$ cat config.mk
export PLATFORM = asap7
export DESIGN_NAME = char_stream_normalizer_flat
export DESIGN_NICKNAME = d
export VERILOG_FILES = /design/src/rtl/char_stream_normalizer_pkg.sv /design/src/rtl/char_stream_normalizer_if.sv /design/src/rtl/char_stream_normalizer_fifo.sv /design/src/rtl/char_stream_normalizer.sv /design/src/flat_wrapper.sv
export SDC_FILE = /design/constraint.sdc
export NUM_CORES = 1
export LEC_CHECK = 0
export ABC_AREA = 1
export BUFFER_PORTS_ARGS = -buffer_cell BUFx4_ASAP7_75t_R
export CAP_MARGIN = 20
export CORE_UTILIZATION = 35
export CORNER = WC
export DETAILED_ROUTE_END_ITERATION = 8
export PLACE_DENSITY = 0.56
export SLEW_MARGIN = 5
export SYNTH_ARGS = -nofsm -noshare
export SYNTH_HDL_FRONTEND = slang
export SYNTH_SLANG_ARGS = --single-unit
export TNS_END_PERCENT = 50
$ cat constraint.sdc
# times in ps, capacitances in fF
create_clock -name clk -period 1430 [get_ports clk]
set_clock_uncertainty 10 [all_clocks]
set_input_delay 71.5 -clock clk [delete_from_list [all_inputs] [get_ports clk]]
set_output_delay 71.5 -clock clk [all_outputs]
set_load 5 [all_outputs]
$ cat src/rtl/char_stream_normalizer_pkg.sv
// char_stream_normalizer_pkg: character constants, FSM states and helpers
package char_stream_normalizer_pkg;
    localparam logic [7:0] CH_SP    = 8'h20;
    localparam logic [7:0] CH_TAB   = 8'h09;
    localparam logic [7:0] CH_LF    = 8'h0A;
    localparam logic [7:0] CH_CR    = 8'h0D;
    localparam logic [7:0] CH_SLASH = 8'h2F;

    typedef enum logic [1:0] {ST_TEXT, ST_SLASH, ST_CMT} state_t;

    function automatic logic is_sep(input logic [7:0] c);
        return c == CH_SP || c == CH_TAB || c == CH_LF || c == CH_CR;
    endfunction

    function automatic logic [7:0] fold(input logic [7:0] c, input logic en);
        return (en && c >= 8'h41 && c <= 8'h5A) ? (c | 8'h20) : c;
    endfunction
endpackage

$ cat src/rtl/char_stream_normalizer_if.sv
// char_stream_normalizer_if: byte stream with valid/ready handshake
interface char_stream_normalizer_if;
    logic       valid;
    logic [7:0] data;
    logic       ready;
    modport master (output valid, data, input ready);
    modport slave  (input valid, data, output ready);
endinterface

$ cat src/rtl/char_stream_normalizer_fifo.sv
// char_fifo: dual-push single-pop FIFO; push1 lands in the slot after push0
module char_fifo #(
    parameter int DEPTH = 4,
    parameter int WIDTH = 8
) (
    input  logic                       clk,
    input  logic                       reset,
    input  logic                       push0_i,
    input  logic                       push1_i,
    input  logic [WIDTH-1:0]           data0_i,
    input  logic [WIDTH-1:0]           data1_i,
    input  logic                       pop_i,
    output logic [$clog2(DEPTH):0]     count_o,
    output logic                       empty_o,
    output logic [WIDTH-1:0]           head_o
);
    localparam int AW = $clog2(DEPTH);
    localparam int CW = AW + 1;

    logic [WIDTH-1:0] mem_q [DEPTH];
    logic [AW-1:0]    wp_q, rp_q;
    logic [CW-1:0]    count_q;

    // storage and pointers; memory is cleared so the head reads 0 after reset
    always_ff @(posedge clk or posedge reset) begin
        if (reset) begin
            wp_q    <= '0;
            rp_q    <= '0;
            count_q <= '0;
            for (int i = 0; i < DEPTH; i++) mem_q[i] <= '0;
        end else begin
            if (push0_i) mem_q[wp_q] <= data0_i;
            if (push1_i) mem_q[wp_q + AW'(1)] <= data1_i;
            wp_q    <= wp_q + AW'(push0_i) + AW'(push1_i);
            rp_q    <= rp_q + AW'(pop_i);
            count_q <= count_q + CW'(push0_i) + CW'(push1_i) - CW'(pop_i);
        end
    end

    assign count_o = count_q;
    assign empty_o = count_q == '0;
    assign head_o  = mem_q[rp_q];
endmodule

$ cat src/rtl/char_stream_normalizer.sv
// char_stream_normalizer: collapses separators, strips // comments, folds case
module char_stream_normalizer
    import char_stream_normalizer_pkg::*;
#(
    parameter int DEPTH     = 4,
    parameter bit FOLD_CASE = 1
) (
    input  logic                       clk,
    input  logic                       reset,
    input  logic                       flush_i,
    char_stream_normalizer_if.slave    in_if,
    char_stream_normalizer_if.master   out_if
);
    localparam int CW = $clog2(DEPTH) + 1;

    state_t        state_q, state_d;
    logic          last_sep_q, last_sep_d;
    logic          push0, push1, pop, empty, acc, sep;
    logic [7:0]    data0, data1, fc, head;
    logic [CW-1:0] count;

    assign in_if.ready  = !flush_i && count <= CW'(DEPTH - 2);
    assign acc          = in_if.valid && in_if.ready;
    assign sep          = is_sep(in_if.data);
    assign fc           = fold(in_if.data, FOLD_CASE);
    assign out_if.valid = !empty;
    assign out_if.data  = head;
    assign pop          = out_if.valid && out_if.ready;

    // next state and FIFO pushes for an accepted byte or a flush
    always_comb begin
        state_d    = state_q;
        last_sep_d = last_sep_q;
        push0      = 1'b0;
        push1      = 1'b0;
        data0      = CH_SP;
        data1      = CH_SP;
        if (acc) begin
            case (state_q)
                ST_TEXT: begin
                    if (in_if.data == CH_SLASH) begin
                        state_d = ST_SLASH;
                    end else if (sep) begin
                        push0      = !last_sep_q;
                        last_sep_d = 1'b1;
                    end else begin
                        push0      = 1'b1;
                        data0      = fc;
                        last_sep_d = 1'b0;
                    end
                end
                ST_SLASH: begin
                    if (in_if.data == CH_SLASH) begin
                        state_d = ST_CMT;
                    end else begin
                        push0      = 1'b1;
                        data0      = CH_SLASH;
                        push1      = 1'b1;
                        data1      = sep ? CH_SP : fc;
                        last_sep_d = sep;
                        state_d    = ST_TEXT;
                    end
                end
                ST_CMT: begin
                    if (in_if.data == CH_LF) begin
                        push0      = !last_sep_q;
                        last_sep_d = 1'b1;
                        state_d    = ST_TEXT;
                    end
                end
                default: state_d = ST_TEXT;
            endcase
        end else if (flush_i) begin
            if (state_q == ST_SLASH && count < CW'(DEPTH)) begin
                push0      = 1'b1;
                data0      = CH_SLASH;
                last_sep_d = 1'b0;
                state_d    = ST_TEXT;
            end else if (state_q == ST_CMT) begin
                state_d = ST_TEXT;
            end
        end
    end

    // FSM state and separator-run flag; nothing pushed yet counts as a separator
    always_ff @(posedge clk or posedge reset) begin
        if (reset) begin
            state_q    <= ST_TEXT;
            last_sep_q <= 1'b1;
        end else begin
            state_q    <= state_d;
            last_sep_q <= last_sep_d;
        end
    end

    char_fifo #(.DEPTH(DEPTH), .WIDTH(8)) u_fifo (
        .clk     (clk),
        .reset   (reset),
        .push0_i (push0),
        .push1_i (push1),
        .data0_i (data0),
        .data1_i (data1),
        .pop_i   (pop),
        .count_o (count),
        .empty_o (empty),
        .head_o  (head)
    );
endmodule

$ cat src/flat_wrapper.sv
// flat-port wrapper written by rule: the top's interface ports become plain ports
module char_stream_normalizer_flat import char_stream_normalizer_pkg::*;
#(
    parameter int DEPTH     = 4,
    parameter bit FOLD_CASE = 1
)
  (clk, reset, flush_i, in_if_valid, in_if_data, in_if_ready, out_if_valid, out_if_data, out_if_ready);
  char_stream_normalizer_if in_if_i ();
  char_stream_normalizer_if out_if_i ();
  input  logic clk;
  input  logic reset;
  input  logic flush_i;
  input wire logic [$bits(in_if_i.valid)-1:0] in_if_valid;
  input wire logic [$bits(in_if_i.data)-1:0] in_if_data;
  output wire logic [$bits(in_if_i.ready)-1:0] in_if_ready;
  output wire logic [$bits(out_if_i.valid)-1:0] out_if_valid;
  output wire logic [$bits(out_if_i.data)-1:0] out_if_data;
  input wire logic [$bits(out_if_i.ready)-1:0] out_if_ready;
  assign in_if_i.valid = in_if_valid;
  assign in_if_i.data = in_if_data;
  assign in_if_ready = in_if_i.ready;
  assign out_if_valid = out_if_i.valid;
  assign out_if_data = out_if_i.data;
  assign out_if_i.ready = out_if_ready;
  char_stream_normalizer #(.DEPTH(DEPTH), .FOLD_CASE(FOLD_CASE)) u_core (.clk(clk), .reset(reset), .flush_i(flush_i), .in_if(in_if_i), .out_if(out_if_i));
endmodule
# Word level (Yosys, flattened, before mapping)
# Cells that the tools add are included.
[classes]
n_lt_le_gt_ge = 9
n_addsub = 7
bitwise = 3
n_mux = 47
n_reduce_logical = 20
n_eq_ne = 12
[op_table]
columns = ["op", "count"]
rows = [
  ["$mux 8", 10],
  ["$bwmux 32", 2],
  ["$mux 32", 2],
  ["$demux 8 s2", 2],
  ["$eq 8x4->1 const B", 3],
  ["$bmux 8 s2", 1],
  ["$eq 8x6->1 const B", 2],
  ["$mux 1", 16],
  ["$pmux 8 s2", 1],
  ["$mux 2", 7],
  ["$ne 3x3->1 const B", 4],
  ["$ge 3x3->1 const B", 3],
  ["$not 2->3", 3],
  ["$ge 8x7->1 const B", 1],
  ["$le 8x7->1 const B", 1],
  ["$mux 4", 2],
  ["$logic_and 1x1->1", 7],
  ["$add 2x1->2", 3],
  ["$add 3x1->3", 2],
  ["$lt 3x1->1 const B", 2],
  ["$mux 6", 1],
  ["$pmux 1 s3", 2],
  ["$pmux 2 s3", 1],
  ["$reduce_and 6->1", 1],
  ["other kinds (14)", 19],
]
[totals]
output_inout_bits = 10
register_bits = 42
wordCells = 107

# Longest topological paths before layout
# Gate-level depths: netlist of the first run.
[logic_depth]
word_depth = 12
depth_mapped = 14
depth_no_buf = 14

# Hierarchy
# A second synthesis of the first run with hierarchy kept.
[hier_totals]
hier_cells = 435
hier_area_um2 = 57.299
[by_module_without_submodules]
columns = ["module", "n_inst", "cells_each", "area_per_inst_um2", "seq_area_each_um2"]
rows = [
  ["char_fifo", 1, 327, 46.102, 14.784],
  ["char_stream_normalizer", 1, 108, 11.197, 1.137],
]

# Least setup slack after synthesis of the first run
# Ideal clock, no wire load.
[synth_path]
path_type = "flip-flop to flip-flop"
from = "register u_core.u_fifo.count_q[1] (netlist: u_core.u_fifo.count_o[1])"
to = "register u_core.u_fifo.count_q[1] (netlist: u_core.u_fifo.count_o[1])"
arrival_time_ps = 512.2
required_ps = 1383.3
slack_ps = 871.1
stages_incl_launch_ff = 13
path_cell_list = "DFFASRHQNx1 NOR2x2 INVx2 NAND2x2 NOR2x2 NAND2x2 AOI21x1 NOR2x1 INVx1 FAx1 INVx1 FAx1 INVx1"
[synth_between]
elab_chain_len = 8
word_cells_on_any_way = 15
[synth_lines]
columns = ["item", "line_no", "text"]
rows = [
  ["from (decl)", "char_stream_normalizer_fifo.sv:22", "logic [CW-1:0] count_q;"],
  ["from (signal assigned)", "char_stream_normalizer_fifo.sv:36", "count_q <= count_q + CW'(push0_i) + CW'(push1_i) - CW'(pop_i);"],
  ["$lt 3x3->1", "char_stream_normalizer.sv:74", "if (state_q == ST_SLASH && count < CW'(DEPTH)) begin"],
  ["$logic_and 1x1->1", "char_stream_normalizer.sv:74", ""],
  ["$mux 1", "char_stream_normalizer.sv:74", ""],
  ["$mux 1", "char_stream_normalizer.sv:73", "end else if (flush_i) begin"],
  ["$mux 1", "char_stream_normalizer.sv:38", "if (acc) begin"],
  ["$add 3x1->3 (2 in series)", "char_stream_normalizer_fifo.sv:36", ""],
  ["$sub 3x1->3 (*)", "char_stream_normalizer_fifo.sv:36", ""],
]
# Every way passes the cells marked *; elsewhere a longest branch is shown, timed or not.
# A chain may end at the register's enable or synchronous reset.

# Worst setup path in the final report of the first run
# Same ends and word-level chain as after synthesis.

==> summary.txt, run 1 <==
Floorplanning
  • Die Wd: 13.8 µm
  • Placeable core region: 136 µm²
  • Number of top-level pins: 23
  • Floorplan die height: 13.8 µm
  • Floorplan die area: 190 µm²
  • Initial Util: 0.357
  • Row count: 43

Power
  • Logic pwr share: 0.597
  • Internal cell power: 0.0868 mW
  • Share of total power consumed by net switching: 0.475
  • Power share of the clock group: 0.094
  • Reported leakage power: 538 nW
  • Net switching power: 0.0789 mW
  • Power density cells: 3000 mW/mm²
  • Share of power burned in registers: 0.309
  • Peak supply drop: 0.870 mV

STA
  • Max Fclk: 1700 MHz
  • Setup-violating endpoint count in the final report: 0
  • Transition time of the tightest slew-check pin: 200 ps
  • Max Transition Viols Final: 0
  • Setup repair after global routing missed its margin: no
  • Number of endpoints with negative hold slack in the final report: 0
  • Post-layout minimum cycle time: 589 ps
  • Smallest hold slack: 26.9 ps
  • Max-Slew Margin vs Limit: 0.376
  • Final total negative setup slack: 0 ps
  • Final clock period utilization by the worst path: 0.412

Synthesis
  • Yosys warning total: 1
  • Sequential element share of the synthesized area: 0.328
  • Avg Cell Area, Syn: 0.126 µm²
  • Cell Area, Synth: 48.6 µm²
  • Post-synthesis cell count: 387
  • Count of unique library cells instantiated by Yosys: 26
  • Post-synth top flop: DFFASRHQNx1_ASAP7_75t_R
  • Number of storage elements in the synthesis netlist: 42
  • Synth async-reset ratio: 1.00

Route
  • Number of nets with antenna violations after routing: 0
  • Routed M3 length: 469 µm
  • Detailed-route wire length: 957 µm
  • Sum of M4 wire segment lengths after detailed routing: 35 µm
  • DR top layer: M5
  • WL M2: 432 µm
  • Total via count in the routed design: 3,208
  • Post-DR vias/cell: 5.95
  • Number of violations reported at the end of detailed-routing iteration 0: 48
  • Average wire per cell in the routed design: 1.78 µm
  • Number of detailed-route iterations in the first pass: 2
  • Residual DRC: 0

Critical path
  • Start-to-end type of the worst setup path: register to register
  • Cell-by-cell trace of the critical path: NOR2x2, INVx2, NAND2x2, NOR2x2, NAND2x2, AOI21x1, NOR2x1, INVx1, FAx1, INVx1, FAx1, INVx1
  • Minimum setup slack among reg-to-reg paths: 841 ps
  • Data required time of the critical path: 1481 ps
  • Data arrival, critical path: 639 ps
  • Cell at the slowest stage of the critical path: DFFASRHQNx1_ASAP7_75t_R
  • Worst path max stage delay: 126 ps
  • Most Frequent Cell on Critical Path: INVx1_ASAP7_75t_R
  • Critical Path Fanout Max: 7
  • Kind of end point of the critical path: register
  • CP startpoint kind: register

Flow run
  • Max-cap viol count: 0

Status
  • Run status: complete, no violations

GRT
  • Largest net degree at the start of global routing: 31
  • Remaining global-route overflow: 0
  • Overall track demand over capacity in global routing: 0.0654
  • Global-route wire length before repair: 1.60 mm
  • Number of global-route vias before repair: 3,076

Cells and area
  • Area growth from synthesis to final layout: 14.0%
  • Fraction of final layout cells with drive strength greater than 1: 0.225
  • Final net count: 468
  • N_diodes: 0

Clocking
  • Total of cells resized after clock tree synthesis: 0
  • Number of buffers created by CTS: 5
  • Number of levels in the clock H-tree: 2
  • CTS clk-pin slew, worst paths: 41 ps
  • Clock latency on the worst-skew pair: 84 ps
  • TritonCTS clock tree: done
  • Count of clock tree sinks: 42
  • Clock tree root driver cell: BUFx4_ASAP7_75t_R
  • Max Buffers Root-to-Sink: 2

Place
  • Number of I/O port buffers: 22
  • Weighted congestion at the end of routability-driven global placement: 0.554
  • HPWL Detailed: 777 µm

Min path
  • Class of the tightest hold or removal check: input pin to asynchronous set/reset pin
## through the flow
stage / util / area (µm²) / std cells / setup slack (ps) / power [mW]
floorplan: - / 50.4 / 428 / 871 / 0.134
global placement: 0.401 / 54.6 / 530 / 849 / 0.152
detailed placement: 0.401 / 54.6 / 530 / 842 / 0.152
CTS: 0.407 / 55.3 / 538 / 837 / 0.168
global route: 0.407 / 55.4 / 539 / 814 / 0.174
finish: 0.407 / 55.4 / 539 / 841 / 0.166
## final timing paths
check	endpoint	start	cells past startpoint
setup reg to reg	u_core.u_fifo.count_o[1]	u_core.u_fifo.count_o[1]	12
min in group clk	u_core.u_fifo.mem_q[31]	in_if_data[7]	4
hold / removal	u_core.u_fifo.mem_q[31]	reset	3
max in group asynchronous	u_core.u_fifo.mem_q[19]	reset	4
setup / recovery	u_core.u_fifo.count_o[1]	u_core.u_fifo.count_o[1]	12
hold reg to reg	u_core.u_fifo.mem_q[3]	u_core.u_fifo.mem_q[3]	1
## cells by family after synthesis
| kind of cell | synth area share |
|---|---|
| and+or+nand+nor | 0.336 |
| AOI/OAI and AO/OA | 0.234 |
| buffers and inverters | 0.0729 |
| DFF | 0.328 |
| xor gates and xnor gates | 0.0132 |
| adders and majority gates | 0.0153 |
| other | 0.000900 |
## flip-flops by register name, indices dropped and copies added (netlist names)
register and flops:
u_core.u_fifo.wp_q 2, u_core.u_fifo.mem_q 32, u_core.last_sep_q 1, u_core.u_fifo.rp_q 2
u_core.state_q 2, u_core.u_fifo.count_o 3
## critical path: cells and delay by family (launching register included)
family / cells / cell delay, ps
AO/OA/AOI/OAI: 1 / 44
adder cells (fa/ha/maj): 2 / 102
buffers and inverters: 4 / 99
flip-flops: 1 / 126
AND/OR/NAND/NOR: 5 / 181
## cells in the final DEF, fill, tap and decap left out, drive strengths merged
cell,count
OAI21,22
BUF,30
MAJ,1
TIEHI,42
AO21,41
AND3,9
OA21,3
AO22,1
XOR2,2
NOR2,45
XNOR2,2
DFFASRHQN,42
OR3,1
AND2,25
NOR3,3
INV,61
NAND3,8
AOI21,41
FA,3
NAND2,71
## layout make-up
| class | instances | area, µm² |
|---|---|---|
| fillers | 748 | 80.7 |
| multi-input cells | 278 | 29.1 |
| flip-flops and latches | 42 | 15.9 |
| inverters | 58 | 2.83 |
| well taps | 86 | 2.51 |
| repair buffers | 25 | 2.46 |
| tie cells | 42 | 1.84 |
| clock buffers | 5 | 0.510 |
| clock inverters | 3 | 0.248 |
## per-layer routing
layer | vias to the layer above | global-route usage
M7 | - | 0
M6 | 0 | 0
M5 | 0 | 0.0164
M4 | 18 | 0.0120
M3 | 93 | 0.126
M2 | 1791 | 0.165
M1 | 1306 | -
## Yosys cell counts, types with 5 or more instances
library cell,number,area share
NAND3x1_ASAP7_75t_R,8,0.026
AND2x2_ASAP7_75t_R,25,0.045
NOR2x1_ASAP7_75t_R,33,0.059
NAND2x1_ASAP7_75t_R,60,0.11
OAI21x1_ASAP7_75t_R,22,0.053
AOI21x1_ASAP7_75t_R,41,0.098
BUFx2_ASAP7_75t_R,6,0.0090
INVx3_ASAP7_75t_R,5,0.0075
AO21x1_ASAP7_75t_R,41,0.074
NAND2x2_ASAP7_75t_R,11,0.033
INVx2_ASAP7_75t_R,6,0.0072
DFFASRHQNx1_ASAP7_75t_R,42,0.33
INVx1_ASAP7_75t_R,46,0.041
AND3x1_ASAP7_75t_R,9,0.016
NOR2x2_ASAP7_75t_R,12,0.036
## power by group through the flow
stage | clock network [mW] | registers (mW) | logic [mW]
floorplan | 0 | 0.0489 | 0.0847
global placement | 0 | 0.0521 | 0.0995
detailed placement | 0 | 0.0523 | 0.0999
CTS | 0.0161 | 0.0515 | 0.100
global route | 0.0170 | 0.0524 | 0.105
finish | 0.0157 | 0.0514 | 0.0992
## timing repair
action,in CTS,in global routing
hold buffers,0,1
setup buffers,0,0
endpoints found under the setup margin,0,0
hold endpoints to repair,0,2
(Power assumes the default switching activity.)
==> inputs of run 2 (changes only) <==
--- a/config.mk
+++ b/config.mk
@@ -5,13 +5,13 @@
 export SDC_FILE = /design/constraint.sdc
 export NUM_CORES = 1
 export LEC_CHECK = 0
-export ABC_AREA = 1
+export ABC_AREA = 0
 export BUFFER_PORTS_ARGS = -buffer_cell BUFx4_ASAP7_75t_R
 export CAP_MARGIN = 20
 export CORE_UTILIZATION = 35
 export CORNER = WC
 export DETAILED_ROUTE_END_ITERATION = 8
-export PLACE_DENSITY = 0.56
+export PLACE_DENSITY = 0.58
 export SLEW_MARGIN = 5
 export SYNTH_ARGS = -nofsm -noshare
 export SYNTH_HDL_FRONTEND = slang
==> constraint.sdc (replaced) <==
# times in ps, capacitances in fF
create_clock -name clk -period 540 [get_ports clk]
set_clock_uncertainty 10 [all_clocks]
set_input_delay 27 -clock clk [delete_from_list [all_inputs] [get_ports clk]]
set_output_delay 27 -clock clk [all_outputs]
set_load 5 [all_outputs]
==> run 2 against run 1 <==
Net effect:
- highest routed layer unchanged
- critical path type unchanged
- final cell count fell by 19%
- utilization rose by 2.8 points
- largest power group unchanged
- maximum frequency rose by 14%
- critical endpoint is now u_core.u_fifo.mem_q[11]
==> summary.txt, run 2 <==
Synthesis
  • Most common library cells after synthesis: INVx1_ASAP7_75t_R, DFFASRHQNx1_ASAP7_75t_R, AO21x1_ASAP7_75t_R
  • Largest area contributor in the netlist: DFFASRHQNx1_ASAP7_75t_R
  • Most used standard cell by instance count after synthesis: INVx1_ASAP7_75t_R
  • Avg Cell Area, Syn: 0.141 µm²
  • Biggest area contributors in the synthesized netlist: DFFASRHQNx1_ASAP7_75t_R, AO222x2_ASAP7_75t_R, AO21x1_ASAP7_75t_R
  • Count of unique library cells instantiated by Yosys: 34
  • Area share of the largest cell type after synthesis: 0.414
  • Number of storage elements in the synthesis netlist: 42
  • Synth async-reset ratio: 1.00
  • Post-synth top flop: DFFASRHQNx1_ASAP7_75t_R
  • Post-synthesis cell count: 272
  • Cell Area, Synth: 38.4 µm²
  • Sequential element share of the synthesized area: 0.414
  • Yosys warning total: 1

Route
  • Number of detailed-route iterations in the first pass: 4
  • Detailed-route wire length: 828 µm
  • Post-DR vias/cell: 6.64
  • Number of nets with antenna violations after routing: 0
  • Average wire per cell in the routed design: 1.89 µm
  • Sum of M4 wire segment lengths after detailed routing: 63 µm
  • Residual DRC: 0
  • WL M2: 341 µm
  • Number of violations reported at the end of detailed-routing iteration 0: 81
  • Routed M3 length: 403 µm
  • Total via count in the routed design: 2,909

Clocking
  • CTS clk-pin slew, worst paths: 62 ps
  • Clock tree root driver cell: BUFx2_ASAP7_75t_R
  • Count of clock tree sinks: 42
  • Total of cells resized after clock tree synthesis: 0
  • Clock latency on the worst-skew pair: 82 ps
  • Number of buffers created by CTS: 5
  • Number of levels in the clock H-tree: 2
  • Max Buffers Root-to-Sink: 2
  • TritonCTS clock tree: done

STA
  • Transition time of the tightest slew-check pin: 201 ps
  • Smallest hold slack: 2.49 ps
  • Max Fclk: 1940 MHz
  • Max Transition Viols Final: 0
  • Max-Slew Margin vs Limit: 0.370
  • Final clock period utilization by the worst path: 0.953
  • Setup-violating endpoint count in the final report: 0
  • Number of endpoints with negative hold slack in the final report: 0
  • Post-layout minimum cycle time: 514 ps
  • Setup repair after global routing missed its margin: no

Cells and area
  • N_diodes: 0
  • Area growth from synthesis to final layout: 21.2%
  • Layout filler cell count: 548
  • Multi-input combinational cell area: 19.2 µm²
  • Fraction of final layout cells with drive strength greater than 1: 0.387
  • Leading cell types in the layout, fill and taps excluded: INVx1_ASAP7_75t_R, DFFASRHQNx1_ASAP7_75t_R, TIEHIx1_ASAP7_75t_R
  • Max reg flops: 32
  • Sequential standard cell area: 15.9 µm²
  • Final net count: 377
  • Finished Core Util: 0.435
  • Commonest non-fill, non-tap cell in the layout: INVx1_ASAP7_75t_R
  • Register with the most flip-flops: u_core.u_fifo.mem_q

Power
  • Power density cells: 8950 mW/mm²
  • Power share of the clock group: 0.083
  • Peak supply drop: 3.10 mV
  • Net switching power: 0.168 mW
  • Share of total power consumed by net switching: 0.404
  • Logic pwr share: 0.594
  • Internal cell power: 0.248 mW
  • Reported leakage power: 435 nW
  • Share of power burned in registers: 0.324

GRT
  • Remaining global-route overflow: 0
  • Number of global-route vias before repair: 2,571
  • Largest net degree at the start of global routing: 34
  • Global-route wire length before repair: 1.30 mm
  • Overall track demand over capacity in global routing: 0.0660

Place
  • HPWL Detailed: 607 µm
  • Number of I/O port buffers: 22
  • Weighted congestion at the end of routability-driven global placement: 0.569

Floorplanning
  • Die Wd: 12.5 µm
  • Row count: 38
  • Initial Util: 0.359
  • Number of top-level pins: 23
  • Floorplan die area: 156 µm²
  • Placeable core region: 107 µm²
  • Floorplan die height: 12.5 µm

Critical path
  • CP startpoint kind: register
  • Kind of end point of the critical path: register
  • Data arrival, critical path: 561 ps
  • Start-to-end type of the worst setup path: register to register
  • Data required time of the critical path: 587 ps
  • Critical Path Fanout Max: 8

Flow run
  • Max-cap viol count: 0

Status
  • Run status: complete, no violations

Min path
  • Class of the tightest hold or removal check: input pin to register
==> run 2: cell types whose count changed in the layout (fill, tap and decap cells not counted), moves of 11 or more <==
cell / previous run / this run
BUFx2_ASAP7_75t_R: 3 / 37
NOR2x1_ASAP7_75t_R: 33 / 11
AOI21x1_ASAP7_75t_R: 41 / 3
AND2x2_ASAP7_75t_R: 25 / 12
AO21x1_ASAP7_75t_R: 41 / 24
OA211x2_ASAP7_75t_R: 0 / 11
AO222x2_ASAP7_75t_R: 0 / 16
NAND2x2_ASAP7_75t_R: 11 / 0
OAI21x1_ASAP7_75t_R: 22 / 2
AO22x2_ASAP7_75t_R: 0 / 12
NOR2x2_ASAP7_75t_R: 12 / 0
NAND2x1_ASAP7_75t_R: 60 / 18
==> run 2: kinds of logic (layout without fill, tap and decap cells) <==
| group | Yosys count | count (layout) | share of synthesized area |
|---|---|---|---|
| AO/OA/AOI/OAI | 92 | 92 | 0.302 |
| AND/OR/NAND/NOR | 67 | 67 | 0.161 |
| buffers and inverters | 62 | 111 | 0.0854 |
| flip-flops | 42 | 42 | 0.414 |
| adder cells (fa/ha/maj) | 4 | 4 | 0.0194 |
| XOR/XNOR | 4 | 4 | 0.0167 |
| other | 1 | 42 | 0.00114 |
==> run 2: power by group through the flow <==
stage | registers, mW | logic [mW] | clock network [mW]
finish | 0.135 | 0.247 | 0.0344
global route | 0.137 | 0.259 | 0.0375
CTS | 0.137 | 0.242 | 0.0353
detailed placement | 0.140 | 0.240 | 0
global placement | 0.139 | 0.240 | 0
floorplan | 0.135 | 0.198 | 0
==> run 2: area by class of cell <==
type	instances	area share
Tie cell	42	0.0395
Sequential cell	42	0.342
Clock buffer	6	0.00940
Timing Repair Buffer	54	0.0987
Inverter	49	0.0473
Multi-Input combinational cell	167	0.412
Tap cell	76	0.0476
Clock inverter	2	0.00345
==> run 2: metal layers <==
layer  up-vias  GRT usage  part of all wire
M1        1096          -                 -
M2        1614      0.160              0.41
M3         170      0.129              0.49
M4          29     0.0188             0.076
M5           0     0.0154             0.024
M6           0          0                 0
M7           -          0                 0
==> run 2: final timing paths <==
path / start / endpoint / slack [ps] / cells past startpoint
worst max register to register: u_core.u_fifo.count_o[2] / u_core.u_fifo.mem_q[11] / 26 / 8
worst min-delay path: in_if_valid / u_core.last_sep_q / 2 / 4
min in group asynchronous: reset / u_core.u_fifo.mem_q[29] / 11 / 3
max in group asynchronous: reset / u_core.u_fifo.mem_q[27] / 355 / 4
worst min register to register: u_core.u_fifo.mem_q[13] / u_core.u_fifo.mem_q[13] / 78 / 1
worst max-delay path: u_core.u_fifo.count_o[2] / u_core.u_fifo.mem_q[11] / 26 / 8
==> run 2: metrics by stage <==
step	TNS [ps]	setup WS, ps	total power [mW]	instances	instance area, µm²
after floorplan	-325	-77.8	0.332	313	40.3
after global placement	0	14.5	0.379	418	45.1
after detailed placement	0	8.30	0.380	418	45.1
after CTS	0	9.17	0.414	430	46.0
after global routing	0	3.28	0.434	438	46.6
final	0	25.5	0.416	438	46.6
==> run 2: critical path, stage by stage, from the launching register on <==
cell and delay (ps):
DFFASRHQNx1_ASAP7_75t_R 123, BUFx2_ASAP7_75t_R 50, AND3x1_ASAP7_75t_R 30, AO32x1_ASAP7_75t_R 55, AOI211x1_ASAP7_75t_R 44, INVx4_ASAP7_75t_R 25
BUFx2_ASAP7_75t_R 43, AOI21x1_ASAP7_75t_R 52, AO222x2_ASAP7_75t_R 57
==> run 2: timing repair <==
action / 4_1_cts / 5_1_grt
hold buffers: 4 / 2
setup buffers: 0 / 6
setup endpoints to repair: 0 / 9
hold endpoints to repair: 29 / 7
==> inputs of run 3 (changes only) <==
--- a/config.mk
+++ b/config.mk
@@ -7,13 +7,15 @@
 export LEC_CHECK = 0
 export ABC_AREA = 0
 export BUFFER_PORTS_ARGS = -buffer_cell BUFx4_ASAP7_75t_R
-export CAP_MARGIN = 20
 export CORE_UTILIZATION = 35
 export CORNER = WC
 export DETAILED_ROUTE_END_ITERATION = 8
+export HOLD_SLACK_MARGIN = 8.0
 export PLACE_DENSITY = 0.58
 export SLEW_MARGIN = 5
 export SYNTH_ARGS = -nofsm -noshare
 export SYNTH_HDL_FRONTEND = slang
+export SYNTH_HIERARCHICAL = 1
+export SYNTH_MINIMUM_KEEP_SIZE = 0
 export SYNTH_SLANG_ARGS = --single-unit
 export TNS_END_PERCENT = 50
==> run 3 against run 2 <==
Net effect:
- the run now ends with negative setup slack unresolved
- clock power up 48%
- count of clock-buffer cells in the layout rose by 1
- cell area grew 18%
- utilization up 2.5 points
- maximum frequency shrank 5.5%
- hold slack gained 11 ps
- final cell count increased by 19%
- global-route usage is 0.45 points higher
- routed wire length is 26% higher
==> summary.txt, run 3 <==
Status
  • Run status: finished with violations
  • Violations in the final reports: negative setup slack

STA
  • Setup repair after global routing missed its margin: yes
  • Number of endpoints with negative hold slack in the final report: 0
  • Setup-violating endpoint count in the final report: 1
  • Post-layout minimum cycle time: 544 ps
  • Setup slack after layout: -4.36 ps
  • Final clock period utilization by the worst path: 1.01
  • Final total negative setup slack: -4.36 ps
  • Max Transition Viols Final: 0
  • Transition time of the tightest slew-check pin: 145 ps
  • Max Fclk: 1840 MHz
  • Max-Slew Margin vs Limit: 0.547

Clocking
  • CTS clk-pin slew, worst paths: 40 ps
  • Clock tree root driver cell: BUFx4_ASAP7_75t_R
  • Number of levels in the clock H-tree: 2
  • TritonCTS clock tree: done
  • Max Buffers Root-to-Sink: 2
  • Count of clock tree sinks: 42
  • Number of buffers created by CTS: 5
  • Clock latency on the worst-skew pair: 83 ps

Synthesis
  • Avg Cell Area, Syn: 0.136 µm²
  • Yosys warning total: 34
  • Count of unique library cells instantiated by Yosys: 36
  • Cell Area, Synth: 43.4 µm²
  • Area share of the largest cell type after synthesis: 0.367
  • Sequential element share of the synthesized area: 0.367
  • Post-synth top flop: DFFASRHQNx1_ASAP7_75t_R
  • Post-synthesis cell count: 318
  • Number of storage elements in the synthesis netlist: 42
  • Biggest area contributors in the synthesized netlist: DFFASRHQNx1_ASAP7_75t_R, AOI22x1_ASAP7_75t_R, NAND2x1_ASAP7_75t_R
  • Most common library cells after synthesis: DFFASRHQNx1_ASAP7_75t_R, INVx1_ASAP7_75t_R, NAND2x1_ASAP7_75t_R
  • Most used standard cell by instance count after synthesis: DFFASRHQNx1_ASAP7_75t_R
  • Synth async-reset ratio: 1.00
  • Largest area contributor in the netlist: DFFASRHQNx1_ASAP7_75t_R

Floorplanning
  • Placeable core region: 120 µm²
  • Die Wd: 13.1 µm
  • Initial Util: 0.363
  • Floorplan die area: 173 µm²
  • Floorplan die height: 13.1 µm
  • Row count: 40
  • Number of top-level pins: 23

Cells and area
  • Max reg flops: 32
  • Register with the most flip-flops: u_core/u_fifo/mem_q
  • N_diodes: 0
  • Final net count: 458
  • Commonest non-fill, non-tap cell in the layout: BUFx2_ASAP7_75t_R
  • Layout filler cell count: 651
  • Fraction of final layout cells with drive strength greater than 1: 0.427
  • Area growth from synthesis to final layout: 26.7%
  • Leading cell types in the layout, fill and taps excluded: BUFx2_ASAP7_75t_R, DFFASRHQNx1_ASAP7_75t_R, TIEHIx1_ASAP7_75t_R

Critical path
  • Start-to-end type of the worst setup path: register to register
  • Worst path max stage delay: 99 ps
  • Kind of end point of the critical path: register
  • CP delay by family, top: XOR/XNOR gates
  • Cell at the slowest stage of the critical path: DFFASRHQNx1_ASAP7_75t_R
  • Cell-by-cell trace of the critical path: INVx1, AOI211x1, AND3x2, NAND2x1, OA21x2, OAI21x1, INVx2, FAx1, FAx1, XNOR2x2, XNOR2x2
  • Data arrival, critical path: 591 ps
  • Critical Path Fanout Max: 4
  • Data required time of the critical path: 587 ps
  • CP startpoint kind: register
  • Bufs and invs on worst path: 2

Route
  • Number of nets with antenna violations after routing: 0
  • Detailed-route wire length: 1.04 mm
  • Number of violations reported at the end of detailed-routing iteration 0: 107
  • Total via count in the routed design: 3,517
  • Post-DR vias/cell: 6.72
  • Number of detailed-route iterations in the first pass: 5
  • Average wire per cell in the routed design: 1.99 µm
  • Residual DRC: 0

Power
  • Net switching power: 0.188 mW
  • Power density cells: 8570 mW/mm²
  • Reported leakage power: 626 nW
  • Overall Power: 0.472 mW
  • Power share of the clock group: 0.108
  • Peak supply drop: 4.14 mV
  • Share of power burned in registers: 0.312
  • Internal cell power: 0.283 mW
  • Logic pwr share: 0.580
  • Share of total power consumed by net switching: 0.398

Min path
  • Class of the tightest hold or removal check: input pin to register

GRT
  • Number of global-route vias before repair: 3,059
  • Largest net degree at the start of global routing: 22
  • Global-route wire length before repair: 1.57 mm
  • Remaining global-route overflow: 0
  • Overall track demand over capacity in global routing: 0.0705

Place
  • HPWL Detailed: 770 µm
  • Weighted congestion at the end of routability-driven global placement: 0.557
  • Worst slack at placement: -21.2 ps
  • Number of I/O port buffers: 22

Flow run
  • Max-cap viol count: 0
-- run 3: what timing repair did --
item	4_1_cts	5_1_grt
setup buffers	2	24
hold buffers	3	1
setup endpoints to repair	19	32
cloned	0	1
pin swaps	1	12
resized for setup	3	7
hold endpoints to repair	21	1
-- run 3: stage by stage --
| step | util | area (µm²) | hold slack (ps) | cells |
|---|---|---|---|---|
| after floorplan | - | 45.4 | -2.09 | 358 |
| after global placement | 0.429 | 51.3 | 42.4 | 485 |
| after detailed placement | 0.429 | 51.3 | 42.9 | 485 |
| after CTS | 0.441 | 52.7 | 8.61 | 498 |
| after global routing | 0.460 | 55.0 | 11.5 | 523 |
| final | 0.460 | 55.0 | 13.1 | 523 |
-- run 3: cells by family after synthesis --
group           share of synthesized area
compound gates                      0.301
xor+xnor                           0.0222
fa+ha+maj                          0.0141
buf+inv                            0.0826
flops                               0.367
other cells                       0.00202
simple gates                        0.212
-- run 3: power by group through the flow --
stage	clock network (mW)	registers (mW)	logic (mW)
final	0.0510	0.147	0.273
after global routing	0.0539	0.150	0.287
after CTS	0.0513	0.147	0.266
after detailed placement	0	0.149	0.264
after global placement	0	0.148	0.262
after floorplan	0	0.143	0.212
-- run 3: final timing paths --
kind,startpoint,to,slack [ps],cells after the start
worst max-delay path,u_core/u_fifo/count_o[0],u_core/u_fifo/count_o[2],-4,11
worst min-delay path,in_if_valid,u_core/state_q[1],13,4
worst max register to register,u_core/u_fifo/count_o[0],u_core/u_fifo/count_o[2],-4,11
worst min register to register,u_core/u_fifo/mem_q[1],u_core/u_fifo/mem_q[1],74,1
max in group asynchronous,reset,u_core/u_fifo/mem_q[14],344,5
min in group asynchronous,reset,u_core/last_sep_q,16,5
-- run 3: area by class of cell --
type                            instances  area (µm²)  share of cell area
Tap cell                               80        2.33              0.0424
Sequential cell                        42        15.9               0.290
Multi-Input combinational cell        217        24.1               0.438
Tie cell                               42        1.84              0.0334
Timing Repair Buffer                   94        8.03               0.146
Clock inverter                          1      0.0729             0.00133
Clock buffer                            7       0.919              0.0167
Inverter                               40        1.81              0.0329
-- run 3: worst reg2reg max path: stages (launching register included) --
cell and delay, ps:
DFFASRHQNx1_ASAP7_75t_R 99, INVx1_ASAP7_75t_R 22, AOI211x1_ASAP7_75t_R 46, AND3x2_ASAP7_75t_R 50, NAND2x1_ASAP7_75t_R 22, OA21x2_ASAP7_75t_R 38
OAI21x1_ASAP7_75t_R 22, INVx2_ASAP7_75t_R 27, FAx1_ASAP7_75t_R 36, FAx1_ASAP7_75t_R 43, XNOR2x2_ASAP7_75t_R 64, XNOR2x2_ASAP7_75t_R 42
-- run 3: metal layers --
| metal | track usage | vias to the layer above | wire length [µm] |
|---|---|---|---|
| M4 | 0.0176 | 12 | 92 |
| M7 | 0 | - | 0 |
| M5 | 0.0112 | 0 | 11 |
| M2 | 0.174 | 2000 | 433 |
| M6 | 0 | 0 | 0 |
| M1 | - | 1303 | - |
| M3 | 0.140 | 202 | 502 |
